<file path="config.mk">
export PLATFORM = ihp-sg13g2
export DESIGN_NAME = bit_serial_adder
export DESIGN_NICKNAME = d
export VERILOG_FILES = /design/src/rtl/bsa_pkg.sv /design/src/rtl/full_adder_slice.sv /design/src/rtl/bit_serial_adder.sv
export SDC_FILE = /design/constraint.sdc
export NUM_CORES = 1
export LEC_CHECK = 0
export ABC_AREA = 1
export BUFFER_PORTS_ARGS = -buffer_cell sg13g2_buf_2
export CAP_MARGIN = 20
export CORE_ASPECT_RATIO = 0.75
export CORE_UTILIZATION = 60
export DETAILED_ROUTE_END_ITERATION = 16
export GPL_TIMING_DRIVEN = 0
export PLACE_DENSITY = 0.95
export SYNTH_ARGS = -nofsm -noshare
export SYNTH_HDL_FRONTEND = slang
export SYNTH_SLANG_ARGS = --single-unit
</file>
<file path="constraint.sdc">
create_clock -name clk -period 1.3 [get_ports clk]
set_clock_uncertainty 0.05 [all_clocks]
set_input_delay 0.26 -clock clk [delete_from_list [all_inputs] [get_ports clk]]
set_output_delay 0.26 -clock clk [all_outputs]
set_load 0.005 [all_outputs]
</file>
<file path="src/rtl/bsa_pkg.sv">
// Shared types and constants for the bit-serial adder.
// Holds the FSM state encoding, the legal WIDTH range and the counter-width helper.
package bsa_pkg;

    localparam int WIDTH_MIN = 1;
    localparam int WIDTH_MAX = 32;

    typedef enum logic [1:0] {
        IDLE = 2'd0,
        RUN  = 2'd1,
        DONE = 2'd2
    } state_e;

    // The counter must be able to hold WIDTH itself, not just WIDTH-1.
    function automatic int cnt_w(input int width);
        return $clog2(width + 1);
    endfunction

endpackage

</file>
<file path="src/rtl/full_adder_slice.sv">
// Pure combinational 1-bit full adder.
// This is the single arithmetic leaf that bit_serial_adder time-multiplexes.
module full_adder_slice (
    input  logic a,
    input  logic b,
    input  logic ci,
    output logic s,
    output logic co
);

    assign s  = a ^ b ^ ci;
    assign co = (a & b) | (a & ci) | (b & ci);

endmodule

</file>
<file path="src/rtl/bit_serial_adder.sv">
// Bit-serial WIDTH-bit adder: one full-adder slice, one bit per clock, LSB first,
// with valid/ready on both sides. Define BSA_SUBTRACT_EN to add the 'sub' port (a - b).
module bit_serial_adder
    import bsa_pkg::*;
#(
    parameter int WIDTH = 8
) (
    input  logic             clk,
    input  logic             rst,
    input  logic             in_valid,
    output logic             in_ready,
    input  logic [WIDTH-1:0] a,
    input  logic [WIDTH-1:0] b,
    input  logic             cin,
`ifdef BSA_SUBTRACT_EN
    input  logic             sub,
`endif
    output logic             out_valid,
    input  logic             out_ready,
    output logic [WIDTH-1:0] sum,
    output logic             cout,
    output logic             ovf,
    output logic             busy
);

    localparam int               CNT_W    = cnt_w(WIDTH);
    localparam logic [CNT_W-1:0] LAST_BIT = CNT_W'(WIDTH - 1);

    generate
        if (WIDTH < WIDTH_MIN || WIDTH > WIDTH_MAX) begin : g_width_check
            $error("bit_serial_adder: WIDTH out of range");
        end
    endgenerate

    state_e             state;
    state_e             state_next;
    logic [WIDTH-1:0]   a_sh;
    logic [WIDTH-1:0]   b_sh;
    logic [WIDTH-1:0]   sum_sh;
    logic [WIDTH-1:0]   sum_next;
    logic [WIDTH-1:0]   b_load;
    logic               carry;
    logic               carry_load;
    logic [CNT_W-1:0]   cnt;
    logic               cout_q;
    logic               ovf_q;
    logic               slice_s;
    logic               slice_co;
    logic               accept;
    logic               last_bit;

    // Subtraction is a + ~b + 1: invert B on load and force the initial carry.
`ifdef BSA_SUBTRACT_EN
    assign b_load     = sub ? ~b : b;
    assign carry_load = sub | cin;
`else
    assign b_load     = b;
    assign carry_load = cin;
`endif

    assign accept   = in_valid && in_ready;
    assign last_bit = (cnt == LAST_BIT);

    full_adder_slice u_slice (
        .a  (a_sh[0]),
        .b  (b_sh[0]),
        .ci (carry),
        .s  (slice_s),
        .co (slice_co)
    );

    // NOTE: every variable written in always_comb gets a default first so no latch is inferred.
    always_comb begin
        sum_next            = sum_sh >> 1;
        sum_next[WIDTH-1]   = slice_s;
    end

    // NOTE: sequential state uses non-blocking assignments so every flop samples pre-edge values.
    always_ff @(posedge clk) begin
        if (rst) begin
            state <= IDLE;
        end else begin
            state <= state_next;
        end
    end

    always_comb begin
        state_next = state;
        case (state)
            IDLE:    if (in_valid) state_next = RUN;
            RUN:     if (last_bit) state_next = DONE;
            DONE:    if (out_ready) state_next = IDLE;
            default: state_next = IDLE;
        endcase
    end

    always_comb begin
        in_ready  = (state == IDLE) && !rst;
        out_valid = (state == DONE);
        busy      = (state == RUN) || (state == DONE);
    end

    always_ff @(posedge clk) begin
        if (rst) begin
            a_sh   <= '0;
            b_sh   <= '0;
            sum_sh <= '0;
            carry  <= 1'b0;
            cnt    <= '0;
            cout_q <= 1'b0;
            ovf_q  <= 1'b0;
        end else begin
            case (state)
                IDLE: begin
                    if (accept) begin
                        a_sh  <= a;
                        b_sh  <= b_load;
                        carry <= carry_load;
                        cnt   <= '0;
                    end
                end
                RUN: begin
                    a_sh   <= a_sh >> 1;
                    b_sh   <= b_sh >> 1;
                    sum_sh <= sum_next;
                    carry  <= slice_co;
                    cnt    <= cnt + CNT_W'(1);
                    // On the MSB, 'carry' is the carry into the MSB.
                    if (last_bit) begin
                        cout_q <= slice_co;
                        ovf_q  <= carry ^ slice_co;
                    end
                end
                default: ;
            endcase
        end
    end

    assign sum  = sum_sh;
    assign cout = cout_q;
    assign ovf  = ovf_q;

endmodule

</file>
* Word-level counts from Yosys, hierarchy flattened *
Index checks and enable logic that the tools add are counted.

cells by class
  $add $sub $neg = 1
  equality and inequality tests = 7
  mux-type cells = 12
  bitwise logic cells = 8
  reduce and logical (&&, ||, !) cells = 9

operators with widths
  kind                                                                      count
  8-bit case mux with 2 select lines                                        2
  8-bit two-way mux                                                         2
  4-bit case mux with 2 select lines                                        1
  2-bit two-way mux                                                         3
  2-bit inequality test (second input constant)                             3
  2-bit case mux with 3 select lines                                        1
  4-bit by 1-bit adder with 4-bit output (second input constant)            1
  4-bit by 3-bit equality test with 1-bit output (second input constant)    1
  4-bit two-way mux                                                         1
  2-bit AND reduction                                                       2
  1-bit AND                                                                 3
  3-bit AND reduction                                                       1
  1-bit XOR                                                                 3
  2-bit by 1-bit equality test with 1-bit output (second input constant)    1
  2-bit equality test (second input constant)                               1
  1-bit logical AND                                                         2
  2-bit zero test                                                           1
  2-bit by 1-bit inequality test with 1-bit output (second input constant)  1
  1-bit bitwise OR                                                          2
  1-bit case mux with 2 select lines                                        1
  2-bit nonzero test                                                        1
  1-bit zero test                                                           1
  1-bit logical OR                                                          1
  1-bit two-way mux                                                         1

word-level totals
  bits in registers = 33
  input bits = 21
  output and inout port bits = 13

* Longest topological paths before layout *
Gate-level depths: netlist (run 1).

  word-level depth = 5
  mapped depth = 8
  depth with buffers taken out = 7

* Hierarchy *
Synthesis (run 1) repeated with hierarchy kept, for this count alone.

unflattened totals
  cell total of the unflattened synthesis = 194
  area, all modules = 2993.8 µm²

modules (own cells, without submodules)
  module            instances  cells each  area an instance (µm²)  seq. area each (µm²)
  bit_serial_adder  1          187         2930.3                  1616.6
  full_adder_slice  1          7           63.5                    0.0

* Worst setup path before layout (run 1) *
OpenSTA, ideal clock, no wires.

  kind = input to register
  from = input port in_valid
  to = register a_sh[5]
  setup time = 0.119 ns
  arrival time = 0.736 ns
  required time = 1.131 ns
  setup slack = 0.396 ns
  stages = 8
  path buffers = 1
  path through = inv_2 > nor2_2 > nand2_2 > nand2_2 > inv_4 > buf_8 > nor2_1 > nor2_1

on the way
  cells in the longest elaborated chain, start to end = 3

ends and longest elaborated chain
  element                          RTL line                 text
  start: declaration               bit_serial_adder.sv:10   input logic in_valid,
  1-bit logical AND                bit_serial_adder.sv:61   assign accept = in_valid && in_ready;
  2-bit inequality test (no line)  -
  2-bit AND reduction (no line)    -
  end signal: assignment           bit_serial_adder.sv:123  a_sh <= a_sh >> 1;
  end: declaration                 bit_serial_adder.sv:37   logic [WIDTH-1:0] a_sh;

Every way passes these cells.
A chain may end at the register's enable or synchronous reset.

* Worst setup path in the final report (run 1) *
  from = register state[1]
  to = output port busy

on the way
  cells in the longest elaborated chain, start to end = 2
  elaborated cells on any way between the ends = 3

ends and longest elaborated chain
  element                                                                                RTL line                 text
  start: declaration                                                                     bit_serial_adder.sv:35   state_e state;
  start signal: assignment                                                               bit_serial_adder.sv:83   state <= state_next;
  2-bit by 1-bit equality test with 1-bit output or 2-bit equality test (tied branches)  bit_serial_adder.sv:100  busy = (state == RUN) || (state == DONE);
  1-bit logical OR *                                                                     bit_serial_adder.sv:100
  end: declaration                                                                       bit_serial_adder.sv:23   output logic busy

Mark *: on every way between the ends. The rest lies on a longest branch, timed or not.

==> results of run 1 <==
## state kept, by name, indices dropped and copies added (netlist names)
signal and flops:
a_sh 8, b_sh 8, carry 1, cnt 4
cout 1, ovf 1, state 2, sum 8
## per-layer routing
layer   vias to the layer above  part of all wire [%]  GRT usage [%]  routed length (um)
Metal1                      908                     -              -                   -
Metal2                      722                    51           20.1                3290
Metal3                       79                    42           12.2                2730
Metal4                        0                   6.6         0.0836                 423
Metal5                        -                     0              0                   0
## cell usage after synthesis
library cell | instances | share of area [%]
nand2_2 | 3 | 1.0
inv_2 | 4 | 0.91
buf_4 | 1 | 0.46
nor2b_1 | 4 | 1.1
buf_8 | 3 | 2.2
xnor2_1 | 1 | 0.46
nor2_1 | 35 | 8.0
nand2b_1 | 2 | 0.57
or2_1 | 1 | 0.29
nor2_2 | 2 | 0.69
a21oi_2 | 1 | 0.46
nand2_1 | 33 | 7.5
tiehi | 1 | 0.23
nand4_1 | 1 | 0.34
dfrbpq_1 | 33 | 51
a21oi_1 | 19 | 5.4
buf_2 | 5 | 1.4
inv_4 | 1 | 0.34
nand3_1 | 5 | 1.4
inv_1 | 24 | 4.1
a22oi_1 | 1 | 0.34
and2_1 | 1 | 0.29
o21ai_1 | 39 | 11
buf_1 | 1 | 0.23
## worst max-delay path, cell delays in order (launching register included)
cell and delay [ns]:
dfrbpq_2 0.20, inv_2 0.04, nand2_2 0.09, buf_8 0.11
buf_16 0.07, buf_16 0.07, nand2b_1 0.04, buf_2 0.08
## area by class of cell
cell class	instances	share of cell area, %
Tie cell	33	5.79
Multi-Input combinational cell	148	30.0
Buffer	9	2.98
Inverter	29	4.12
Clock buffer	9	3.16
Clock inverter	7	0.921
Timing Repair Buffer	60	13.9
Sequential cell	33	39.1
## how the worst max path moves through the flow
stage               to  slack, ns  cells after the start
2_1_floorplan  a_sh[5]       0.40                      8
3_3_place_gp   b_sh[6]       0.21                      8
3_5_place_dp   b_sh[1]      -0.20                     10
4_1_cts           busy      -0.04                      8
5_1_grt        b_sh[0]      -0.01                      9
6_report          busy       0.07                      7
## power by group through the flow
stage	logic [mW]	clock network, mW	registers (mW)
floorplan	0.248	0	1.56
global placement	0.344	0	1.56
detailed placement	0.376	0	1.57
CTS	0.428	0.542	1.55
global route	0.491	0.583	1.56
finish	0.445	0.535	1.56
## logic make-up after synthesis
kind of cell    synth area share [%]
simple gates                    21.3
flops                           50.9
buf+inv                         9.71
compound gates                  17.4
other cells                    0.229
xor+xnor                       0.457
## timing repair
item,CTS,global route
gates resized for setup,12,1
endpoints found under the setup margin,11,6
hold buffers,0,0
setup buffers,4,12
pin swaps,1,1
==> impl_metrics.env, run 1 <==
export IMPL_hold_viol_final=0
export IMPL_wl_per_cell_um=19.6
export IMPL_antenna_found_initial=0
export IMPL_port_buffers=33
export IMPL_crit_start="state[1]"
export IMPL_nWellTaps=0
export IMPL_clk_pin_slew_ns=0.04
export IMPL_r2r_cells=9
export IMPL_drc=0
export IMPL_cts_root_buf="buf_4"
export IMPL_relSlewSlack_pct=92.1
export IMPL_htreeDepth=3
export IMPL_ios=34
export IMPL_die_area_um2=11700
export IMPL_cts_tree="done"
export IMPL_synth_distinct_cells=24
export IMPL_diodes=0
export IMPL_startpoint_type="flip-flop"
export IMPL_slew_violations=0
export IMPL_p_comb_share_pct=17.6
export IMPL_synth_cells=221
export IMPL_worst_setup_path_end_kind="output pin"
export IMPL_grt_max_degree=9
export IMPL_period_needed_ns=1.23
export IMPL_reg2reg_from="state[1]"
export IMPL_crit_required_ns=0.99
export IMPL_tightestPinTransition_ns=0.198
export IMPL_hold_slack_ns=0.158
export IMPL_avgSynthCellArea_um2=14.4
export IMPL_status="finished, final reports clean"
export IMPL_seq_area_frac_synth_pct=50.9
export IMPL_syn_to_final_growth_pct=30.3
export IMPL_switching_power_uw=555
export IMPL_multi_input_area_um2=1240
export IMPL_rrSetupSlack_ns=0.08
export IMPL_mostFrequentLayoutCells="39 x buf_2, 39 x o21ai_1, 35 x nor2_1"
export IMPL_totalWireLength_um=6440
export IMPL_core_um2=5050
export IMPL_cts_sinks=33
export IMPL_first_global_vias=1545
export IMPL_gp_congestion=0.468
export IMPL_power_density_nw_per_um2=613
export IMPL_ant_nets=0
export IMPL_drive_above_1_share_pct=20.1
export IMPL_worstSetupPathType="flip-flop to output pin"
export IMPL_drtIter0Drc=138
export IMPL_clock_path_buffers=2
export IMPL_cellLeakagePower_nw=86.0
export IMPL_route_vias_total=1709
export IMPL_pre_cts_ws_ns=-0.196
export IMPL_cts_buffers=9
export IMPL_hold_path_depth=3
export IMPL_seq_power_share_pct=61.3
export IMPL_setup_violations=0
export IMPL_p_total_mw=2.54
export IMPL_drtPass1Iterations=4
export IMPL_finalNetCount=344
export IMPL_final_setup_tns_ns=0
export IMPL_p_clk_share_pct=21.1
export IMPL_fillers=192
export IMPL_track_usage_pct=7.82
export IMPL_ys_ff_latch=33
export IMPL_rows=16
export IMPL_ff_latch_area_um2=1620
export IMPL_fp_dieH_um=98
export IMPL_grt_pass1_wl_um=9640
export IMPL_yosys_warnings=1
export IMPL_utilization_pct=81.9
export IMPL_fin_area_um2=4140
export IMPL_sw_frac_of_total_pct=21.9
export IMPL_arrival_ns=0.92
export IMPL_hp_start="a[7]"
export IMPL_vias_per_cell=5.21
export IMPL_setup_slack_ns=0.0665
export IMPL_layout_worst_path_cycle_share_pct=94.9
export IMPL_timing_fmax_mhz=811
export IMPL_hp_class="primary input to flip-flop"
export IMPL_synth_area_um2=3180
export IMPL_path_max_fanout=5
export IMPL_fin_cells=328
export IMPL_cap_violations=0
export IMPL_start_util_pct=62.9
export IMPL_drv_fanout=0
export IMPL_peakVddDrop_mv=9.65
export IMPL_overflow=0
export IMPL_place_area_um2=3790
export IMPL_die_x_um=119
export IMPL_dp_cells=297
export IMPL_hpwl_um=4560
export IMPL_whs_endpoint="a_sh[7]"
export IMPL_internal_power_mw=1.98
export IMPL_timing_rr_end="b_sh[0]"
export IMPL_clk_insertion_delay_late_ns=0.23
(Power assumes the default switching activity.)
==> run 2: changes to the inputs <==
--- a/config.mk
+++ b/config.mk
@@ -9,10 +9,11 @@
 export BUFFER_PORTS_ARGS = -buffer_cell sg13g2_buf_2
 export CAP_MARGIN = 20
 export CORE_ASPECT_RATIO = 0.75
-export CORE_UTILIZATION = 60
+export CORE_UTILIZATION = 23
 export DETAILED_ROUTE_END_ITERATION = 16
 export GPL_TIMING_DRIVEN = 0
-export PLACE_DENSITY = 0.95
+export PLACE_DENSITY = 0.47
 export SYNTH_ARGS = -nofsm -noshare
 export SYNTH_HDL_FRONTEND = slang
 export SYNTH_SLANG_ARGS = --single-unit
+export TNS_END_PERCENT = 50
==> impl_metrics.env, run 2 (same netlist as run 1, synthesis figures left out) <==
export IMPL_cellLeakagePower_nw=587
export IMPL_totalWireLength_um=6470
export IMPL_die_area_um2=23300
export IMPL_path_max_fanout=4
export IMPL_port_buffers=33
export IMPL_internal_power_mw=1.97
export IMPL_cts_root_buf="buf_4"
export IMPL_crit_required_ns=0.99
export IMPL_fin_area_um2=4070
export IMPL_cts_sinks=33
export IMPL_fp_dieH_um=137
export IMPL_final_common_cell="buf_2"
export IMPL_route_vias_total=1539
export IMPL_cts_tree="done"
export IMPL_cts_hold_buf=0
export IMPL_nWellTaps=0
export IMPL_drtIter0Drc=64
export IMPL_worstSetupPathType="flip-flop to output pin"
export IMPL_startpoint_type="flip-flop"
export IMPL_layout_worst_path_cycle_share_pct=93.1
export IMPL_antenna_found_initial=0
export IMPL_p_comb_share_pct=16.8
export IMPL_relSlewSlack_pct=92.4
export IMPL_utilization_pct=30.6
export IMPL_hold_slack_ns=0.167
export IMPL_wl_metal2_um=3150
export IMPL_p_clk_share_pct=21.2
export IMPL_peakVddDrop_mv=9.68
export IMPL_metal4_length_um=68
export IMPL_cp_num_buf_inv=5
export IMPL_gp_congestion=0.469
export IMPL_track_usage_pct=4.10
export IMPL_sw_frac_of_total_pct=21.1
export IMPL_rows=26
export IMPL_ant_nets=0
export IMPL_diodes=0
export IMPL_grt_pass1_wl_um=10300
export IMPL_cp_slowest_cell="dfrbpq_2"
export IMPL_drive_above_1_share_pct=21.4
export IMPL_hold_viol_final=0
export IMPL_wl_metal3_um=3250
export IMPL_drv_fanout=0
export IMPL_drtPass1Iterations=4
export IMPL_finalNetCount=334
export IMPL_switching_power_uw=528
export IMPL_power_density_nw_per_um2=614
export IMPL_syn_to_final_growth_pct=28.2
export IMPL_htreeDepth=3
export IMPL_worst_setup_path_end_kind="output pin"
export IMPL_top_layer="Metal5"
export IMPL_period_needed_ns=1.21
export IMPL_mostFrequentLayoutCells="42 x buf_2, 39 x o21ai_1, 35 x nor2_1"
export IMPL_slew_violations=0
export IMPL_drc=0
export IMPL_first_global_vias=1685
export IMPL_arrival_ns=0.90
export IMPL_status="finished, final reports clean"
export IMPL_critPathTopFamily="buffers and inverters"
export IMPL_die_x_um=171
export IMPL_timing_fmax_mhz=827
export IMPL_hp_class="primary input to flip-flop"
export IMPL_wl_per_cell_um=20.3
export IMPL_seq_power_share_pct=62.1
export IMPL_grt_max_degree=9
export IMPL_p_total_mw=2.50
export IMPL_vias_per_cell=4.84
export IMPL_clk_insertion_delay_late_ns=0.22
export IMPL_overflow=0
export IMPL_clk_pin_slew_ns=0.04
export IMPL_hpwl_um=4970
export IMPL_cap_violations=0
export IMPL_start_util_pct=23.9
export IMPL_core_um2=13300
export IMPL_tightestPinTransition_ns=0.191
export IMPL_cts_buffers=9
export IMPL_setup_violations=0
export IMPL_cp_common_cell="buf_16"
export IMPL_worstPathCellList="inv_2 > nand2_2 > buf_8 > buf_16 > buf_16 > nand2b_1 > buf_2"
export IMPL_final_setup_tns_ns=0
export IMPL_ios=34
export IMPL_slowest_delay_ns=0.20
export IMPL_clock_path_buffers=2
export IMPL_place_area_um2=3790
==> run 2: area by class of cell <==
| type | instances | area, um^2 |
|---|---|---|
| Tie cell | 33 | 240 |
| Sequential cell | 33 | 1620 |
| Clock buffer | 9 | 131 |
| Clock inverter | 7 | 38.1 |
| Fill cell | 932 | 9230 |
| Multi-Input combinational cell | 148 | 1240 |
| Timing Repair Buffer | 49 | 461 |
| Inverter | 29 | 171 |
| Buffer | 10 | 169 |
==> run 2: through the flow <==
| step | cells | setup WS, ns |
|---|---|---|
| floorplan | 253 | 0.396 |
| global route | 318 | -0.00166 |
| detailed placement | 297 | -0.286 |
| finish | 318 | 0.0901 |
| CTS | 318 | -0.0225 |
| global placement | 286 | 0.148 |
==> run 2: per-layer routing <==
layer   track usage, %  vias up
Metal1               -      887
Metal2            8.73      633
Metal3            7.71       15
Metal5               0        -
Metal4               0        4
==> run 2: worst min-delay path, cell delays in order <==
cell	delay (ns)
buf_2	0.06
nand2_1	0.03
a21oi_1	0.05
==> run 2: power groups by stage <==
stage	Sequential [mW]	Clock, mW	Combinational, mW
finish	1.55	0.529	0.419
global route	1.56	0.604	0.479
CTS	1.55	0.555	0.438
detailed placement	1.57	0	0.384
global placement	1.57	0	0.365
floorplan	1.56	0	0.248
==> run 2: repair_timing <==
item,4_1_cts,5_1_grt
resized for setup,13,1
endpoints found under the hold margin,0,0
setup endpoints to repair,12,3
setup buffers,5,1
pin swaps,1,0
==> run 2: final timing paths <==
| path | startpoint | to | slack [ns] | cells past startpoint |
|---|---|---|---|---|
| worst max-delay path | state[1] | busy | 0.09 | 7 |
| worst min-delay path | b[7] | b_sh[7] | 0.17 | 3 |
| worst max register to register | state[1] | b_sh[4] | 0.10 | 9 |
| worst min register to register | b_sh[7] | b_sh[7] | 0.25 | 2 |
==> run 3: changes to the inputs <==
--- a/config.mk
+++ b/config.mk
@@ -12,8 +12,10 @@
 export CORE_UTILIZATION = 23
 export DETAILED_ROUTE_END_ITERATION = 16
 export GPL_TIMING_DRIVEN = 0
-export PLACE_DENSITY = 0.47
+export PLACE_DENSITY = 0.48
+export SETUP_SLACK_MARGIN = 0.15
 export SYNTH_ARGS = -nofsm -noshare
 export SYNTH_HDL_FRONTEND = slang
+export SYNTH_HIERARCHICAL = 1
 export SYNTH_SLANG_ARGS = --single-unit
-export TNS_END_PERCENT = 50
+export TNS_END_PERCENT = 10
==> impl_metrics.env, run 3 <==
export IMPL_status="finished, final reports clean"
export IMPL_synth_most_common_cell="nor2_1"
export IMPL_core_um2=12400
export IMPL_gp_congestion=0.478
export IMPL_drv_fanout=0
export IMPL_seq_area_frac_synth_pct=54.0
export IMPL_htreeDepth=3
export IMPL_drtPass1Iterations=4
export IMPL_syn_to_final_growth_pct=34.7
export IMPL_synth_top_area_share_pct=54.0
export IMPL_relSlewSlack_pct=90.4
export IMPL_hpwl_um=4770
export IMPL_cp_common_cell="buf_1"
export IMPL_crit_required_ns=1.35
export IMPL_setup_slack_ns=0.0463
export IMPL_finalNetCount=321
export IMPL_cts_tree="done"
export IMPL_die_area_um2=22300
export IMPL_overflow=0
export IMPL_cts_buffers=9
export IMPL_nWellTaps=0
export IMPL_pre_cts_ws_ns=-0.228
export IMPL_fin_cells=305
export IMPL_avgSynthCellArea_um2=15.4
export IMPL_clk_insertion_delay_late_ns=0.22
export IMPL_ant_nets=0
export IMPL_final_setup_tns_ns=0
export IMPL_route_vias_total=1513
export IMPL_cp_depth=13
export IMPL_layout_worst_path_cycle_share_pct=96.4
export IMPL_setup_violations=0
export IMPL_cap_violations=0
export IMPL_slowest_delay_ns=0.19
export IMPL_first_global_vias=1578
export IMPL_drtIter0Drc=57
export IMPL_clock_path_buffers=2
export IMPL_vias_per_cell=4.96
export IMPL_slew_violations=0
export IMPL_tightestPinTransition_ns=0.240
export IMPL_cts_sinks=33
export IMPL_totalWireLength_um=6500
export IMPL_hold_path_depth=2
export IMPL_synth_common_cells="35 x nor2_1, 33 x dfrbpq_1, 28 x o21ai_1, 20 x inv_1, 19 x nand2_1"
export IMPL_worstSetupPathType="flip-flop to flip-flop"
export IMPL_final_common_cell="buf_2"
export IMPL_grt_max_degree=9
export IMPL_synth_top_cell_by_area="dfrbpq_1"
export IMPL_rrSetupSlack_ns=0.05
export IMPL_die_x_um=167
export IMPL_cp_slowest_cell="dfrbpq_2"
export IMPL_critPathTopFamily="buffers and inverters"
export IMPL_port_buffers=33
export IMPL_hp_class="primary input to flip-flop"
export IMPL_rsz0062_at_grt="true"
export IMPL_ios=34
export IMPL_rows=25
export IMPL_power_density_nw_per_um2=594
export IMPL_cts_hold_buf=0
export IMPL_start_util_pct=24.2
export IMPL_path_max_fanout=2
export IMPL_drc=0
export IMPL_synth_distinct_cells=23
export IMPL_diodes=0
export IMPL_mostFrequentLayoutCells="43 x buf_2, 34 x nor2_1, 33 x tiehi"
export IMPL_ys_ff_latch=33
export IMPL_timing_fmax_mhz=798
export IMPL_track_usage_pct=4.10
export IMPL_synth_area_um2=2990
export IMPL_cts_root_buf="buf_4"
export IMPL_wl_per_cell_um=21.3
export IMPL_antenna_found_initial=0
export IMPL_drive_above_1_share_pct=23.6
export IMPL_cp_num_buf_inv=11
export IMPL_peakVddDrop_mv=6.51
export IMPL_synth_area_top_cells="dfrbpq_1 54%, nor2_1 8.5%, o21ai_1 8.5%"
export IMPL_period_needed_ns=1.25
export IMPL_hold_viol_final=0
export IMPL_arrival_ns=1.30
export IMPL_r2r_cells=13
export IMPL_cellLeakagePower_nw=533
export IMPL_grt_pass1_wl_um=9760
export IMPL_yosys_warnings=4
export IMPL_synth_cells=194
export IMPL_clk_pin_slew_ns=0.04
export IMPL_startpoint_type="flip-flop"
export IMPL_fp_dieH_um=134
export IMPL_ys_flop_type="dfrbpq_1"
export IMPL_worstPathCellList="inv_2 > buf_1 > buf_1 > buf_2 > buf_2 > buf_1 > buf_1 > buf_1 > buf_1 > buf_1 > buf_1 > nand4_1 > a21oi_1"
export IMPL_worst_setup_path_end_kind="flip-flop"
export IMPL_dp_cells=269
-- run 3: changes by cell type after synthesis, moves of 4 or more --
| cell | change |
|---|---|
| nand2_1 | -14 |
| inv_2 | -4 |
| nor3_2 | +7 |
| inv_1 | -4 |
| a21oi_1 | -4 |
| nor3_1 | +9 |
| o21ai_1 | -11 |
-- run 3: final timing paths --
| kind | startpoint | endpoint |
|---|---|---|
| max | state[0] | state[1] |
| min reg2reg | sum[3] | sum[2] |
| min | rst | b_sh[7] |
| max reg2reg | state[0] | state[1] |
-- run 3: metrics by stage --
stage	power (mW)	instance area [um^2]	hold WS (ns)	util [%]
floorplan	1.70	3230	0.224	-
global placement	1.80	3530	0.239	28.5
detailed placement	1.82	3600	0.243	29.1
CTS	2.41	4020	0.154	32.4
global route	2.51	4030	0.143	32.6
finish	2.40	4030	0.164	32.6
-- run 3: routing by layer --
layer   vias up  global-route usage [%]  routed length, um
Metal3       16                    7.54               3270
Metal4        0                       0                 63
Metal2      653                    9.00               3180
Metal5        -                       0                  0
Metal1      844                       -                  -
-- run 3: area by class of cell --
cell class	instances	area [um^2]
Buffer	8	123
Timing Repair Buffer	63	586
Clock buffer	9	131
Tie cell	33	240
Inverter	21	129
Multi-Input combinational cell	131	1170
Sequential cell	33	1620
Fill cell	848	8350
Clock inverter	7	38.1
-- run 3: repair_timing --
item                                    in CTS  in global routing
cloned                                       0                  0
endpoints found under the setup margin      32                 26
pin swaps                                    2                  2
setup buffers                               18                  2
gates resized for setup                     18                  2
-- run 3: logic make-up after synthesis --
family,after synthesis,share of synthesized area [%]
flops,33,54.0
buf+inv,29,6.91
compound gates,43,13.0
xor+xnor,2,0.970
other cells,1,0.242
simple gates,86,24.8
-- run 3: power breakdown --
group	switching (mW)	total (mW)	internal, mW
Sequential	0.0371	1.52	1.49
Clock	0.258	0.528	0.269
Combinational	0.178	0.346	0.168
